<file path="src/rtl/if_stage_param.sv">
// Instruction-fetch stage: writable instruction memory, PC redirect/stall,
// and the IF/ID pipeline register feeding decode.
module if_stage_param #(
    parameter int                   INSTR_W  = 32,
    parameter int                   PC_W     = 32,
    parameter int                   DEPTH    = 64,
    parameter logic [INSTR_W-1:0]   NOP_WORD = '0
) (
    input  logic               clk,
    input  logic               rst,
    input  logic               freeze,
    input  logic               branch_taken,
    input  logic [PC_W-1:0]    branch_target,
    input  logic               imem_we,
    input  logic [PC_W-1:0]    imem_waddr,
    input  logic [INSTR_W-1:0] imem_wdata,
    output logic [PC_W-1:0]    pc,
    output logic [INSTR_W-1:0] if_id_instr,
    output logic [PC_W-1:0]    if_id_pc_next,
    output logic               if_id_valid,
    output logic               if_id_oob
);

    localparam int AW = (DEPTH > 1) ? $clog2(DEPTH) : 1;
    // One extra bit so DEPTH == 2^PC_W is still representable in the range test.
    localparam logic [PC_W:0] DEPTH_X = (PC_W + 1)'(DEPTH);

    logic [INSTR_W-1:0] r_imem [DEPTH];

    logic [PC_W-1:0]    r_pc;
    logic [INSTR_W-1:0] r_instr;
    logic [PC_W-1:0]    r_pc_next;
    logic               r_valid;
    logic               r_oob;

    logic [PC_W-1:0]    w_pc_inc;
    logic               w_fetch_oob;
    logic               w_wr_ok;
    logic [AW-1:0]      w_rd_idx;
    logic [AW-1:0]      w_wr_idx;
    logic [INSTR_W-1:0] w_fetch_instr;

    assign w_pc_inc      = r_pc + PC_W'(1);
    assign w_fetch_oob   = ({1'b0, r_pc} >= DEPTH_X);
    assign w_wr_ok       = imem_we && ({1'b0, imem_waddr} < DEPTH_X);
    assign w_rd_idx      = r_pc[AW-1:0];
    assign w_wr_idx      = imem_waddr[AW-1:0];
    assign w_fetch_instr = w_fetch_oob ? NOP_WORD : r_imem[w_rd_idx];

    // Memory is never cleared; the asynchronous read above sees the old word on a same-cycle write.
    always_ff @(posedge clk) begin
        if (w_wr_ok) begin
            r_imem[w_wr_idx] <= imem_wdata;
        end
    end

    always_ff @(posedge clk) begin
        if (rst) begin
            r_pc      <= '0;
            r_instr   <= NOP_WORD;
            r_pc_next <= '0;
            r_valid   <= 1'b0;
            r_oob     <= 1'b0;
        end else if (branch_taken) begin
            r_pc      <= branch_target;
            r_instr   <= NOP_WORD;
            r_pc_next <= '0;
            r_valid   <= 1'b0;
            r_oob     <= 1'b0;
        end else if (!freeze) begin
            r_pc      <= w_pc_inc;
            r_instr   <= w_fetch_instr;
            r_pc_next <= w_pc_inc;
            r_valid   <= 1'b1;
            r_oob     <= w_fetch_oob;
        end
    end

    assign pc            = r_pc;
    assign if_id_instr   = r_instr;
    assign if_id_pc_next = r_pc_next;
    assign if_id_valid   = r_valid;
    assign if_id_oob     = r_oob;

endmodule
</file>
<file path="config.mk">
export PLATFORM = ihp-sg13g2
export DESIGN_NAME = if_stage_param
export DESIGN_NICKNAME = d
export VERILOG_FILES = /design/src/rtl/if_stage_param.sv
export SDC_FILE = /design/constraint.sdc
export NUM_CORES = 2
export LEC_CHECK = 0
export BUFFER_PORTS_ARGS = -buffer_cell sg13g2_buf_2
export CAP_MARGIN = 0
export CELL_PAD_IN_SITES_DETAIL_PLACEMENT = 1
export CELL_PAD_IN_SITES_GLOBAL_PLACEMENT = 2
export CORE_UTILIZATION = 49
export CTS_BUF_LIST = sg13g2_buf_16
export DETAILED_ROUTE_END_ITERATION = 8
export PLACE_DENSITY = 0.81
export SYNTH_ARGS = -nofsm -noshare
export SYNTH_HDL_FRONTEND = slang
export SYNTH_SLANG_ARGS = --single-unit
</file>
<file path="constraint.sdc">
create_clock -name clk -period 1.8 [get_ports clk]
set_input_delay 0.27 -clock clk [delete_from_list [all_inputs] [get_ports clk]]
set_output_delay 0.27 -clock clk [all_outputs]
set_load 0.01 [all_outputs]
</file>
==> run metrics <==
placed insts 9481; TritonCTS clock tree done; hold_ws 0.138 ns; cell area after synthesis 191000 um^2; crit path setup slack, layout 0.0325 ns; Sw Share 0.156; initial core utilization 0.494; clock share of power 0.402; CTS root buf buf_16; leakage power total 10700 nW; final WL 442 mm; Core Util, Final 0.602; total gr overflow 0; Syn. warnings 1; setup violators final 0; Die Wd 659 um; crit-path max FO 8; Hold Crit Class input pin to register; antenna viol nets, final 0; worst-margin pin slew 0.451 ns; CP Capture Type register; Die Area 434000 um^2; Hold Vio Cnt, Final 0; Unique masters post-synth 39; Tapcells 0; ratio of cells with drive above 1 in the final layout 0.152; clock buffer count from CTS 350; RSZ-0062 raised after global routing true; pins over their fanout limit 2; P_int 98.9 mW; Max Cap Viol 0; Worst slew margin 0.820; fin area 233000 um^2; Req. time, crit path 2.15 ns; Net Switching 18.3 mW; vias in the first global route 67900; Peak supply drop 19.5 mV; Core ar. 387000 um^2; post-synthesis cell count 6557; area added between synthesis and finish 21.8%; CP peak stage delay 0.38 ns; Worst Path Arrival 2.12 ns; Post-DP HPWL 335 mm; Slowest-stage cell, CP nand4_1; vias per cell 6.16; Comb pwr share 0.045; Cell Chain, Critical Path buf_2 -> or4_1 -> nor4_2 -> nand4_1 -> buf_4 -> nor4_2 -> buf_8 -> nand2_2 -> buf_1 -> buf_8 -> mux2_1; Place WS -0.441 ns; H-tree depth 6; startpoint types input pin; PortBufs 198; # rows 164; DRT Pass-1 Iters 5; Die Y 659 um; Detailed Route Iter0 Violations 2818; kind of critical path input pin to register; final slew viol count 0; Placed Area 212000 um^2; delay-heaviest family, CP simple AND/OR/NAND/NOR gates; via count 61500; DR WL/cell 44.3 um; first-pass GRT wire length 622 mm; clk sinks 2152; clk slew on worst S/H paths 0.03 ns; status finished with violations; sequential fraction of the synthesis area 0.552; GRT Util Overall 0.128; Post-synth top flop dfrbpq_1; min Tclk post-route 1.77 ns; Final GP Congestion 0.467; power density over the cells 504 nW/um^2; syn_area_per_cell 29.1 um^2; WP buf/inv 5; Seq pwr share 0.554; Seq cells post-synth 2152; fmax 566 MHz; initial antenna violation count 8; crit share post-route 0.982; IO Pins 199; Remaining DRCs 0; maximum buffer depth of the clock tree 4; Nets 10000; Non-Filler Instances 9986; pin count of the biggest net entering global routing 17; worst-skew pair later-pin latency 0.47 ns; clock skew 0.0148 ns; failing checks max-fanout violations
## per-layer routing
layer	GRT usage	vias to the layer above	wire, um
Metal4	0.00312	11	7140
Metal5	0	-	95
Metal2	0.300	29700	232000
Metal3	0.216	709	203000
Metal1	-	31000	-
## final cells by class
type / count / area, um^2
clock buffers: 389 / 17600
repair buffers: 1690 / 24600
tie cells: 2152 / 15600
inverters: 18 / 102
flip-flops and latches: 2152 / 105000
fillers: 20700 / 154000
diodes: 5 / 27.2
multi-input cells: 3580 / 69200
## placed cells by master, fill, tap and decap left out, drive strengths merged, types with 7 or more instances in the layout
master and instances:
a22oi 20, a221oi 10, and2 45, nand3 55, nor2b 16, dfrbpq 2152
tiehi 2152, mux2 2123, buf 2020, xnor2 33, a21oi 85, nor4 27
xor2 27, or2 7, nor3 30, a21o 8, nand4 40, nand2b 68
dlygate4sd3 59, nor2 72, inv 18, nand2 212, o21ai 113, mux4 575
## path summary, 6_finish.rpt
check	startpoint	end	slack (ns)	cells after the start
worst min-delay path	imem_wdata[8]	r_imem[47][8]$_DFFE_PP_	0.14	2
worst max register to register	register	if_id_instr[19]$_SDFFE_PP0N_	0.04	9
worst min register to register	if_id_valid$_SDFFE_PP0N_	if_id_valid$_SDFFE_PP0N_	0.29	2
worst max-delay path	imem_waddr[28]	r_imem[9][24]$_DFFE_PP_	0.03	11
## repair_timing
item,in CTS,in global routing
hold endpoints to repair,120,1
pin swaps,22,47
hold buffers,58,1
endpoints found under the setup margin,32,29
setup buffers,22,34
gates resized for setup,66,102
## cell usage after synthesis, types with 8 or more instances
| cell | n | area (um^2) |
|---|---|---|
| a21o_1 | 8 | 102 |
| a21oi_1 | 80 | 726 |
| a221oi_1 | 10 | 145 |
| a22oi_1 | 20 | 217 |
| and2_1 | 45 | 408 |
| buf_1 | 305 | 2210 |
| buf_16 | 193 | 8750 |
| buf_2 | 74 | 671 |
| buf_4 | 87 | 1260 |
| buf_8 | 147 | 3470 |
| dfrbpq_1 | 2152 | 105000 |
| inv_1 | 17 | 92.5 |
| mux2_1 | 2123 | 38500 |
| mux4_1 | 575 | 21900 |
| nand2_1 | 148 | 1070 |
| nand2_2 | 64 | 697 |
| nand2b_1 | 68 | 617 |
| nand3_1 | 55 | 499 |
| nand4_1 | 40 | 435 |
| nor2_1 | 70 | 508 |
| nor2b_1 | 16 | 145 |
| nor3_1 | 25 | 227 |
| nor4_1 | 16 | 174 |
| nor4_2 | 11 | 240 |
| o21ai_1 | 113 | 1030 |
| xnor2_1 | 33 | 479 |
| xor2_1 | 27 | 392 |
## registers in the layout, indices dropped and copies added, names as in the netlist, named ones only
signal / cells
if_id_oob: 1
r_imem: 2048
pc: 32
if_id_pc_next: 32
if_id_instr: 32
if_id_valid: 1
## per-stage QoR
step	TNS, ns	power, mW
after global placement	-619.05	70.2
after floorplan	0	68.8
after CTS	-0.0641	117
final	0	117
after detailed placement	-610.98	70.3
after global routing	-0.817	119
## power groups by stage
stage	Combinational, mW	Clock (mW)	Sequential [mW]
after floorplan	3.40	0	65.4
after global placement	4.82	0	65.4
after detailed placement	4.86	0	65.4
after CTS	5.03	47.1	64.9
after global routing	5.57	48.9	64.9
final	5.23	47.1	64.9
## cells by family (layout without fill, tap and decap cells)
family / after synthesis / after routing / synth area share
AOI/OAI and AO/OA: 236 / 236 / 0.0120
other: 1 / 2157 / 0.0000380
DFF: 2152 / 2152 / 0.552
xor gates and xnor gates: 60 / 60 / 0.00456
buffers and inverters: 824 / 2097 / 0.0863
and+or+nand+nor: 586 / 586 / 0.0282
muxes: 2698 / 2698 / 0.317
Power figures use the tool's default switching activity.
